File: src/rtl/countdown_timer.sv
// Millisecond countdown timer: a TICK_DIV-cycle prescaler drives a 32-bit
// down-counter through an IDLE/RUN/PAUSE/DONE state machine with registered outputs.
module countdown_timer #(
    parameter int TICK_DIV = 50000
) (
    input  logic        clk,
    input  logic        rst,
    input  logic        load,
    input  logic [31:0] load_val,
    input  logic        start,
    input  logic        pause,
    output logic [31:0] remaining,
    output logic        running,
    output logic        done,
    output logic        expired
);

    localparam int PRESC_W = (TICK_DIV > 2) ? $clog2(TICK_DIV) : 1;
    localparam logic [PRESC_W-1:0] PRESC_LAST = PRESC_W'(TICK_DIV - 1);

    typedef enum logic [1:0] {
        IDLE  = 2'd0,
        RUN   = 2'd1,
        PAUSE = 2'd2,
        DONE  = 2'd3
    } state_t;

    state_t               state_q, state_d;
    logic [PRESC_W-1:0]   presc_q, presc_d;
    logic [31:0]          remaining_q, remaining_d;
    logic                 running_q, running_d;
    logic                 done_q, done_d;
    logic                 expired_q, expired_d;
    logic                 tick;

    assign tick = (presc_q == PRESC_LAST);

    always_comb begin
        state_d     = state_q;
        presc_d     = presc_q;
        remaining_d = remaining_q;
        expired_d   = expired_q;
        done_d      = 1'b0;

        if (load) begin
            remaining_d = load_val;
            presc_d     = '0;
            expired_d   = 1'b0;
            state_d     = IDLE;
        end else begin
            unique case (state_q)
                IDLE: begin
                    if (start && (remaining_q != 32'd0)) begin
                        state_d = RUN;
                        presc_d = '0;
                    end
                end
                RUN: begin
                    // A tick is never lost to a coincident pause; expiry outranks pause.
                    if (tick) begin
                        presc_d = '0;
                        if (remaining_q != 32'd0) begin
                            remaining_d = remaining_q - 32'd1;
                        end
                        if (remaining_q <= 32'd1) begin
                            state_d   = DONE;
                            expired_d = 1'b1;
                            done_d    = 1'b1;
                        end else if (pause) begin
                            state_d = PAUSE;
                        end
                    end else if (pause) begin
                        state_d = PAUSE;
                    end else begin
                        presc_d = presc_q + PRESC_W'(1);
                    end
                end
                PAUSE: begin
                    if (!pause && start) begin
                        state_d = RUN;
                    end
                end
                DONE: begin
                    state_d = DONE;
                end
                default: begin
                    state_d = IDLE;
                end
            endcase
        end

        running_d = (state_d == RUN);
    end

    always_ff @(posedge clk) begin
        if (rst) begin
            state_q     <= IDLE;
            presc_q     <= '0;
            remaining_q <= '0;
            running_q   <= 1'b0;
            done_q      <= 1'b0;
            expired_q   <= 1'b0;
        end else begin
            state_q     <= state_d;
            presc_q     <= presc_d;
            remaining_q <= remaining_d;
            running_q   <= running_d;
            done_q      <= done_d;
            expired_q   <= expired_d;
        end
    end

    assign remaining = remaining_q;
    assign running   = running_q;
    assign done      = done_q;
    assign expired   = expired_q;

endmodule

File: config.mk
export PLATFORM = ihp-sg13g2
export DESIGN_NAME = countdown_timer
export DESIGN_NICKNAME = d
export VERILOG_FILES = /design/src/rtl/countdown_timer.sv
export SDC_FILE = /design/constraint.sdc
export NUM_CORES = 1
export LEC_CHECK = 0
export BUFFER_PORTS_ARGS = -buffer_cell sg13g2_buf_1
export CORE_ASPECT_RATIO = 0.75
export CORE_MARGIN = 20
export CORE_UTILIZATION = 60
export CTS_CLUSTER_DIAMETER = 30
export DETAILED_ROUTE_END_ITERATION = 8
export PLACE_DENSITY = 0.94
export SYNTH_ARGS = -nofsm -noshare
export SYNTH_HDL_FRONTEND = slang
export SYNTH_SLANG_ARGS = --single-unit
export TNS_END_PERCENT = 100
File: constraint.sdc
create_clock -name clk -period 3.3 [get_ports clk]
set_clock_uncertainty 0.1 [all_clocks]
set_input_delay 0.33 -clock clk [delete_from_list [all_inputs] [get_ports clk]]
set_output_delay 0.33 -clock clk [all_outputs]
set_load 0.02 [all_outputs]
# Word-level counts from Yosys, hierarchy flattened
# Index checks and enable logic that the tools add are counted.
# word_totals
register_bits	53
latchBits	0
mem_bits_rw	0
romBits	0
in_bits	37
out_inout_bits	35
wordCells	48
n_memories	0
# classes
add_sub_neg	2
multipliers	0
div	0
order_cmp	1
eq_ne	7
shift	0
mux	16
bitwise	2
n_reduce_logical	14
# op_table
op	count
2-to-1 mux 32 bit	4
2-to-1 mux 16 bit	3
less-or-equal comparator 32 x 1 -> 1 bit (second input constant)	1
case mux 16 bit (2 select lines)	1
nonzero test 32 bit	1
subtractor 32 x 1 -> 32 bit (second input constant)	1
adder 16 x 1 -> 16 bit (second input constant)	1
equality test 16 bit (second input constant)	1
2-to-1 mux 2 bit	6
AND reduction 3 bit	3
case mux 2 bit (4 select lines)	1
nonzero test 2 bit	4
equality test 2 x 1 -> 1 bit (second input constant)	2
equality test 2 bit (second input constant)	2
OR reduction 4 bit	1
inequality test 3 bit (second input constant)	1
logical AND 1 bit	2
zero test 2 bit	1
inequality test 2 bit (second input constant)	1
inverter 1 bit	2
OR reduction 2 bit	1
zero test 1 bit	1
2-to-1 mux 1 bit	1

# Longest topological paths before layout
# Gate-level depths: netlist of run 1.
# depth
ltp_word	6
mapped_depth	9
depth_no_buf	6

# Worst setup path before layout of run 1
# OpenSTA, ideal clock, no wires.
# synth_path
path_type	register to register
startpoint	register presc_q[0]
endpoint	register remaining_q[7] (netlist: remaining[7])
setup_time_ps	124
arrival_time_ps	1327
required_time_ps	3076
setup_slack_ps	1749
path_stages_with_launch	8
n_path_buf	1
synth_period_minus_slack_ps	1551
path_cell_list	dfrbpq_1 > and4_1 > and4_1 > buf_8 > nand4_1 > nor4_2 > mux2_1 > a21oi_1
# synth_via
elab_chain_len	3
# synth_rtl
item	line_no	text
start: declaration	29	logic [PRESC_W-1:0] presc_q, presc_d;
start signal: assignment	105	presc_q <= presc_d;
equality test 16 bit	36	assign tick = (presc_q == PRESC_LAST);
nonzero test 2 bit (no source line)	n/a	
AND reduction 3 bit (no source line)	n/a	
end signal: assignment	106	remaining_q <= remaining_d;
end: declaration	30	logic [31:0] remaining_q, remaining_d;
# No other way between the ends.
# A chain may end at the register's enable or synchronous reset.

# Worst setup path after layout of run 1
# layout_path
startpoint	register remaining_q[26] (netlist: remaining[26])
endpoint	register presc_q[14]
# layout_via
elab_chain_len	4
# layout_rtl
item	line_no	text
nonzero test 32 bit	53	if (start && (remaining_q != 32'd0)) begin
logical AND 1 bit	53	
inequality test 2 bit (no source line)	n/a	
AND reduction 3 bit (no source line)	n/a	
# No other way between the ends.

==> run summary, run 1 <==
Drt drc -> 0
CP Capture Type -> flop
Vias per cell -> 6.13
Sw Ratio -> 19.3%
PortBufs -> 71
Setup crit start kind -> flop
Chip height -> 125 um
Worst path max stage delay -> 0.36 ns
Max-Cap Viols -> 0
Post-CTS setup buffers -> 0
I/O pin count -> 72
Via count -> 3060
Pre-antenna DRT Iters -> 4
Placed cells -> 487
Die X -> 153 um
Crit share post-route -> 59.1%
Leakage -> 165 nW
WP data required -> 3.32 ns
DR iter-0 viols -> 318
Post-Route Setup TNS -> 0 ns
Synthesis-stage register bit count -> 53
PostCTS Resize Cnt -> 0
Worst-path cell chain -> or4_1 > or4_1 > nor3_2 > o21ai_1 > nand2b_2 > nor2_1
Final Hold Slack -> 0.158 ns
Area of the multi-input gates -> 2890 um2
Worst Path Max Fanout -> 8
Detail Route Antenna Nets -> 0
Core ar. -> 8950 um2
Synth top area cells -> dfrbpq_1, xnor2_1, o21ai_1
Cell-internal power -> 1.04 mW
GP Congestion -> 0.538
Status -> finished clean
Initial antenna violation count -> 0
Fin worst setup slack -> 1.35 ns
Post-synth top area cell -> dfrbpq_1
Num CTS Buffers -> 9
Layout filler cell count -> 414
Number of synthesis warnings -> 1
Top-area cell type share of the netlist area -> 45.1%
Final setup viols -> 0
Pwr dens -> 192 nW/um2
CTS Buffer Depth -> 2
Min-delay worst type -> input pin to flop
Slew Viols, Final -> 0
Relative slew slack -> 83.5%
Dominant synthesized flop cell -> dfrbpq_1
Most common cell after layout, fill and taps aside -> buf_1
Worst vdd ir -> 0.00217 V
Power share of the clock group -> 18.8%
Commonest non-fill, non-tap cells in the layout -> buf_1, dfrbpq_1, tiehi, o21ai_1, nor2_1
Post-synth cell types -> 33
Tap cells -> 0
Slowest cell on the critical path -> or4_1
Wire per inst -> 24.9 um
Site Rows -> 21
Critical Path AT -> 1.97 ns
First-pass GRT wire length -> 19.7 mm
Worst path most repeated cell -> or4_1
Seq/Total Area, Yosys -> 45.1%
Max Fclk -> 513 MHz
Reg area -> 2600 um2
Max-fanout violation count -> 0
Power share of the combinational group -> 10.4%
# diodes -> 0
Nets -> 535
CTS root buffer -> buf_4
CP Class -> flop to flop
Reg power frac -> 70.8%
Fin cells -> 499
Min Clock Period, post-route -> 1.95 ns
Layout overhead on the synthesized area -> 17.1%
CTS Hold Buffers Added -> 0
CTS tree -> built
Vias in the first global route -> 3083
Global route overflow -> 0
Worst-margin pin slew -> 0.414 ns
RSZ-0062 raised after global routing -> no
Tot GR Track Use -> 8.96%
Clk slew on worst S/H paths -> 0.05 ns
Final Routed Wirelength -> 12.4 mm
Mapped Area -> 5760 um2
Layout cell share with drive strength beyond 1 -> 3.41%
Net Sw Power -> 249 uW
Full die area -> 19100 um2
Largest net degree at the start of global routing -> 9
Mean Syn Cell Area -> 15.8 um2
Syn Inst Count -> 365
DP Worst Slack -> 1.35 ns
DP HPWL -> 10.2 mm
Clk sink count -> 53
Endpoints failing hold -> 0
CTS H-Tree Depth -> 3
Skew-Pair Late Insertion Delay -> 0.24 ns
Initial Utilization -> 64.3%
[per-layer routing]
metal	wire, um	vias up	track usage (%)
Metal1	-	1569	-
Metal2	6130	1359	21.6
Metal3	5600	123	14.7
Metal4	615	9	0.481
Metal5	94	-	0
[registers in the layout (all words and copies together), names as in the netlist]
signal / flops
remaining: 32
done: 1
state_q: 2
presc_q: 16
expired: 1
running: 1
[synthesized netlist by cell type (3+ instances only)]
cell       n
buf_1     13
nand4_1    9
nand2b_1   4
nor2b_1    5
o21ai_1   39
buf_4      4
nor2_1    34
and4_1     6
a21oi_1   33
or3_1      5
inv_1     12
nor4_1    19
xor2_1     3
or2_1      7
or4_1      8
nand2_1   15
nor4_2     4
nand3_1   16
nand3b_1   3
a221oi_1   5
nor3_1    22
and3_1     3
xnor2_1   26
dfrbpq_1  53
and2_1     5
[power by group through the flow]
stage	Clock (mW)	Sequential, mW	Combinational [mW]
after floorplan	0	0.938	0.0717
final	0.243	0.917	0.134
after detailed placement	0	0.928	0.132
after global placement	0	0.926	0.127
after CTS	0.246	0.916	0.133
after global routing	0.269	0.918	0.149
[through the flow]
step                power [mW]  util [%]  cell area, um2
floorplan                 1.01         -            6130
global placement          1.05      73.6            6590
detailed placement        1.06      73.6            6590
CTS                       1.30      75.3            6740
global route              1.34      75.3            6740
finish                    1.29      75.3            6740
[cells by family after synthesis]
| family | count (synthesis) | share of synthesized area (%) |
|---|---|---|
| xor+xnor | 29 | 7.31 |
| buf+inv | 32 | 4.51 |
| mux | 2 | 0.630 |
| other cells | 1 | 0.126 |
| compound gates | 79 | 13.0 |
| simple gates | 169 | 29.3 |
| flops | 53 | 45.1 |
[final timing paths]
| check | endpoint | slack (ns) | start | cells past startpoint |
|---|---|---|---|---|
| max | presc_q[14] | 1.35 | remaining[26] | 6 |
| min | remaining[23] | 0.16 | load_val[23] | 3 |
| max reg2reg | presc_q[14] | 1.35 | remaining[26] | 6 |
| min reg2reg | expired | 0.20 | expired | 2 |
[worst max-delay path: cells and delay by family (launching register included)]
| kind | cells | cell delay (ns) |
|---|---|---|
| AO/OA/AOI/OAI | 1 | 0.30 |
| flip-flops | 1 | 0.23 |
| AND/OR/NAND/NOR | 5 | 1.20 |
[area by class of cell]
class	instances	share of cell area, %
repair buffers	90	9.69
inverters	12	0.969
multi-input cells	279	42.9
clock buffers	9	1.94
flip-flops and latches	53	38.5
tie cells	53	5.71
clock inverters	3	0.242
Note: power is estimated with default switching activity, not from simulation.
==> inputs of run 2 (changes only) <==
--- a/config.mk
+++ b/config.mk
@@ -8,10 +8,10 @@
 export BUFFER_PORTS_ARGS = -buffer_cell sg13g2_buf_1
 export CORE_ASPECT_RATIO = 0.75
 export CORE_MARGIN = 20
-export CORE_UTILIZATION = 60
+export CORE_UTILIZATION = 50
 export CTS_CLUSTER_DIAMETER = 30
 export DETAILED_ROUTE_END_ITERATION = 8
-export PLACE_DENSITY = 0.94
+export PLACE_DENSITY = 0.84
 export SYNTH_ARGS = -nofsm -noshare
 export SYNTH_HDL_FRONTEND = slang
 export SYNTH_SLANG_ARGS = --single-unit
==> constraint.sdc (replaced) <==
create_clock -name clk -period 1.7 [get_ports clk]
set_clock_uncertainty 0.1 [all_clocks]
set_input_delay 0.17 -clock clk [delete_from_list [all_inputs] [get_ports clk]]
set_output_delay 0.17 -clock clk [all_outputs]
set_load 0.02 [all_outputs]
==> run 2 against run 1 <==
- global-route usage decreased by 0.98 points
- power increased by 96%
- worst hold slack got worse by 0.14 ns
- combinational power increased by 120%
- design area increased by 6.7%
- routed wire length increased by 3.6%
- sequential share of layout area decreased by 2.4 points
- clock-buffer cell count unchanged
- register-to-register slack got worse by 1.3 ns
- sequential power increased by 93%
- first-iteration DRC count decreased by 28%
- die area increased by 14%
- critical path type unchanged
==> run summary, run 2 (synthesis gave the netlist of run 1 again) <==
Relative slew slack -> 86.3%
Min Clock Period, post-route -> 1.66 ns
Hold path depth -> 3
Max FFs per register -> 32
Initial antenna violation count -> 0
Status -> finished clean
Worst reg2reg path endpoint -> remaining[27]
CP Class -> flop to flop
Detail Route Antenna Nets -> 0
Nets -> 578
WL Metal2 -> 6.31 mm
Worst Path Max Fanout -> 3
Wire per inst -> 23.8 um
First-pass GRT wire length -> 19.9 mm
DR iter-0 viols -> 229
Slew Viols, Final -> 0
Worst-margin pin slew -> 0.344 ns
Fin cells -> 542
CTS root buffer -> buf_4
Final Hold Slack -> 0.0175 ns
Max-Cap Viols -> 0
Final setup viols -> 0
CTS Buffer Depth -> 2
Worst Hold End -> remaining[20]
PortBufs -> 71
Chip height -> 133 um
Full die area -> 21800 um2
Post-Route Setup TNS -> 0 ns
Vias in the first global route -> 3222
Placed cells -> 521
Largest net degree at the start of global routing -> 9
Global route overflow -> 0
Via count -> 3205
Core ar. -> 10700 um2
Pwr dens -> 353 nW/um2
Pre-antenna DRT Iters -> 4
Slowest cell on the critical path -> nor4_1
Endpoints failing hold -> 0
Initial Utilization -> 53.7%
DR WL Metal4 -> 612 um
FF-to-FF Start -> remaining[0]
Leakage -> 247 nW
Min-delay worst type -> input pin to flop
Die X -> 164 um
Skew-Pair Late Insertion Delay -> 0.24 ns
Clk slew on worst S/H paths -> 0.05 ns
Most common cell after layout, fill and taps aside -> buf_1
I/O pin count -> 72
CTS tree -> built
Max-fanout violation count -> 0
Setup crit start kind -> flop
Vias per cell -> 5.91
Worst vdd ir -> 0.00770 V
Worst path max stage delay -> 0.28 ns
Reg2Reg Setup Slack -> 0.04 ns
Final Util -> 67.1%
RSZ-0062 raised after global routing -> yes
Crit share post-route -> 97.4%
Site Rows -> 23
CTS H-Tree Depth -> 3
Tap cells -> 0
Tot GR Track Use -> 7.98%
Clk sink count -> 53
Worst-path cell chain -> nor4_1 > and2_1 > nand4_1 > buf_2 > buf_1 > buf_1 > nor4_1 > xnor2_1 > a21oi_1
Layout overhead on the synthesized area -> 24.9%
Num CTS Buffers -> 9
Commonest non-fill, non-tap cells in the layout -> buf_1, dfrbpq_1, tiehi, o21ai_1, nor2_1
CP Capture Type -> flop
Final Routed Wirelength -> 12.9 mm
WP data required -> 1.72 ns
# diodes -> 0
DP HPWL -> 10.5 mm
Metal3 WL post-DR -> 5.96 mm
Critical Path AT -> 1.67 ns
Layout cell share with drive strength beyond 1 -> 6.64%
GP Congestion -> 0.514
Max Fclk -> 604 MHz
Worst reg-to-reg path cell count -> 9
Min-delay src -> load_val[20]
Drt drc -> 0
Layout filler cell count -> 553
## run 2: cell count changes in the layout (fill, tap and decap cells not counted), sizes merged
cell	change
dlygate4sd3	+3
buf	+40
## run 2: critical path, delay by kind of cell, from the launching register on
kind | cells | cell delay (ns)
AND/OR/NAND/NOR | 4 | 0.75
flip-flops | 1 | 0.19
buffers and inverters | 3 | 0.29
XOR/XNOR | 1 | 0.13
AO/OA/AOI/OAI | 1 | 0.08
## run 2: worst max-delay path by stage
stage / startpoint / endpoint / slack (ns) / cells past startpoint
floorplan: presc_q[0] / remaining[7] / 0.15 / 7
detailed placement: presc_q[10] / remaining[21] / -0.11 / 7
finish: remaining[0] / remaining[27] / 0.04 / 9
CTS: presc_q[10] / remaining[23] / 0.004 / 8
global route: remaining[15] / remaining[16] / -0.03 / 8
global placement: presc_q[10] / remaining[21] / -0.01 / 7
## run 2: report_power, final
part | switching (mW) | internal (mW)
clock network | 0.275 | 0.201
logic | 0.192 | 0.106
registers | 0.0296 | 1.74
total | 0.497 | 2.04
## run 2: area by class of cell
cell class / count / area, um2 / share of cell area, %
multi-input cells: 279 / 2990 / 41.6
inverters: 12 / 65.3 / 0.908
flip-flops and latches: 53 / 2600 / 36.1
tie cells: 53 / 385 / 5.35
repair buffers: 133 / 1010 / 14.0
clock inverters: 3 / 16.3 / 0.227
clock buffers: 9 / 131 / 1.82
## run 2: per-layer routing
| metal | vias up | global-route usage (%) | share of wire, % |
|---|---|---|---|
| Metal1 | 1664 | - | - |
| Metal2 | 1440 | 19.1 | 49 |
| Metal3 | 101 | 13.3 | 46 |
| Metal4 | 0 | 0.188 | 4.7 |
| Metal5 | - | 0 | 0 |
## run 2: what timing repair did
item / 4_1_cts / 5_1_grt
setup buffers: 2 / 4
endpoints found under the setup margin: 18 / 32
gates cloned: 0 / 0
endpoints found under the hold margin: 3 / 0
pin swaps: 1 / 4
gates resized for setup: 0 / 13
hold buffers: 3 / 0
## run 2: stage by stage
step	cell area (um2)	setup slack (ns)	total power [mW]
after floorplan	6130	0.149	1.96
after global placement	6850	-0.0105	2.06
after detailed placement	6850	-0.107	2.07
after CTS	7060	0.00358	2.54
after global routing	7190	-0.0323	2.63
final	7190	0.0442	2.54
==> inputs of run 3 (changes only) <==
--- a/config.mk
+++ b/config.mk
@@ -12,6 +12,7 @@
 export CTS_CLUSTER_DIAMETER = 30
 export DETAILED_ROUTE_END_ITERATION = 8
 export PLACE_DENSITY = 0.84
+export SETUP_SLACK_MARGIN = 0.2
 export SYNTH_ARGS = -nofsm -noshare
 export SYNTH_HDL_FRONTEND = slang
 export SYNTH_SLANG_ARGS = --single-unit
==> run 3 against run 2 <==
- flip-flop and latch count stayed put
- power rose by 3.0%
- first-iteration DRC count rose by 2.2%
- critical path type unchanged
- critical path depth up 1
- design area rose by 9.1%
- utilization increased by 6.1 points
- sequential share of layout area decreased by 2.5 points
==> run summary, run 3 (synthesis gave the netlist of run 1 again) <==
Status -> finished clean
Clk slew on worst S/H paths -> 0.06 ns
Placed Area -> 6780 um2
Tap cells -> 0
DP Worst Slack -> -0.0788 ns
WL Metal2 -> 7.62 mm
CTS tree -> built
WP data required -> 1.72 ns
Overall power -> 2.62 mW
Leakage -> 222 nW
Final Util -> 73.2%
Post-route cell area -> 7850 um2
Final Hold Slack -> 0.0182 ns
Site Rows -> 23
Initial antenna violation count -> 0
Full die area -> 21800 um2
CTS root buffer -> buf_4
Worst vdd ir -> 0.00546 V
Top delay family on crit path -> simple AND/OR/NAND/NOR gates
Detail Route Antenna Nets -> 0
Nets -> 610
CTS H-Tree Depth -> 3
Critical Path AT -> 1.59 ns
Fin worst setup slack -> 0.129 ns
Vias in the first global route -> 3309
DP HPWL -> 10.4 mm
Buf+Inv Stages, Crit Path -> 4
Final Routed Wirelength -> 14.9 mm
Num CTS Buffers -> 9
I/O pin count -> 72
Initial Utilization -> 53.7%
Min-delay worst type -> input pin to flop
Worst-path cell chain -> or4_1 > or4_1 > buf_2 > buf_8 > buf_8 > nand2_2 > buf_1 > nor3_1 > xnor2_1 > a21oi_1
Pre-antenna DRT Iters -> 4
# diodes -> 0
DR WL Metal4 -> 948 um
Pwr dens -> 333 nW/um2
Largest net degree at the start of global routing -> 9
Worst Path Max Fanout -> 7
Layout overhead on the synthesized area -> 36.3%
Max Fclk -> 637 MHz
Max-Cap Viols -> 0
Endpoints failing hold -> 0
Setup crit start kind -> flop
Placed cells -> 510
CP Capture Type -> flop
First-pass GRT wire length -> 21.2 mm
Skew-Pair Late Insertion Delay -> 0.24 ns
Metal3 WL post-DR -> 6.31 mm
RSZ-0062 raised after global routing -> yes
Via count -> 3523
Final setup viols -> 0
Fin cells -> 576
Area of the multi-input gates -> 3170 um2
Max FFs per register -> 32
Layout filler cell count -> 490
Layout cell share with drive strength beyond 1 -> 18.8%
Core ar. -> 10700 um2
Tot GR Track Use -> 8.54%
Slew Viols, Final -> 0
Relative slew slack -> 88.3%
Most common cell after layout, fill and taps aside -> buf_1
Commonest non-fill, non-tap cells in the layout -> buf_1, tiehi, o21ai_1, a21oi_1, dfrbpq_1
DR iter-0 viols -> 234
Worst-margin pin slew -> 0.294 ns
Drt drc -> 0
Die X -> 164 um
CP Class -> flop to flop
Slowest cell on the critical path -> or4_1
Clk sink count -> 53
PortBufs -> 71
CTS Buffer Depth -> 2
Max-fanout violation count -> 0
Worst path max stage delay -> 0.25 ns
Global route overflow -> 0
Wire per inst -> 25.9 um
Chip height -> 133 um
Min Clock Period, post-route -> 1.57 ns
Vias per cell -> 6.12
GP Congestion -> 0.510
Post-Route Setup TNS -> 0 ns
Reg area -> 2640 um2
Crit share post-route -> 92.4%
==> run 3: layer usage <==
metal   share of wire (%)  global-route usage, %  vias up
Metal5               0.16                      0        -
Metal3                 42                   13.2      144
Metal1                  -                      -     1721
Metal2                 51                   21.5     1656
Metal4                6.4                  0.396        2
==> run 3: layout make-up <==
| cell class | count | share of cell area, % |
|---|---|---|
| clock buffer | 11 | 1.85 |
| clock inverter | 3 | 0.208 |
| tie | 53 | 4.90 |
| inverter | 12 | 0.832 |
| sequential | 53 | 33.6 |
| timing repair buffer | 165 | 18.3 |
| multi-input combinational | 279 | 40.3 |
==> run 3: timing repair <==
item                                    CTS  global route
pin swaps                                24            59
cloned                                    0             0
setup buffers                            30            17
hold buffers                              4             1
endpoints found under the setup margin   50            53
resized for setup                        36            58
endpoints found under the hold margin     4             1
==> run 3: power breakdown <==
group	internal [mW]	switching [mW]	total (mW)
logic	0.128	0.216	0.344
clock network	0.214	0.283	0.497
registers	1.75	0.0308	1.78
==> run 3: worst paths after layout <==
path / end / start / slack [ns] / cells after the start
max reg2reg: remaining[24] / remaining[26] / 0.13 / 10
max: remaining[24] / remaining[26] / 0.13 / 10
min reg2reg: expired / expired / 0.19 / 2
min: remaining[31] / load_val[31] / 0.02 / 3
==> run 3: worst min-delay path: cells and delay by family <==
kind | cells | cell delay (ns)
AND/OR/NAND/NOR | 1 | 0.04
AO/OA/AOI/OAI | 1 | 0.06
buffers and inverters | 1 | 0.05
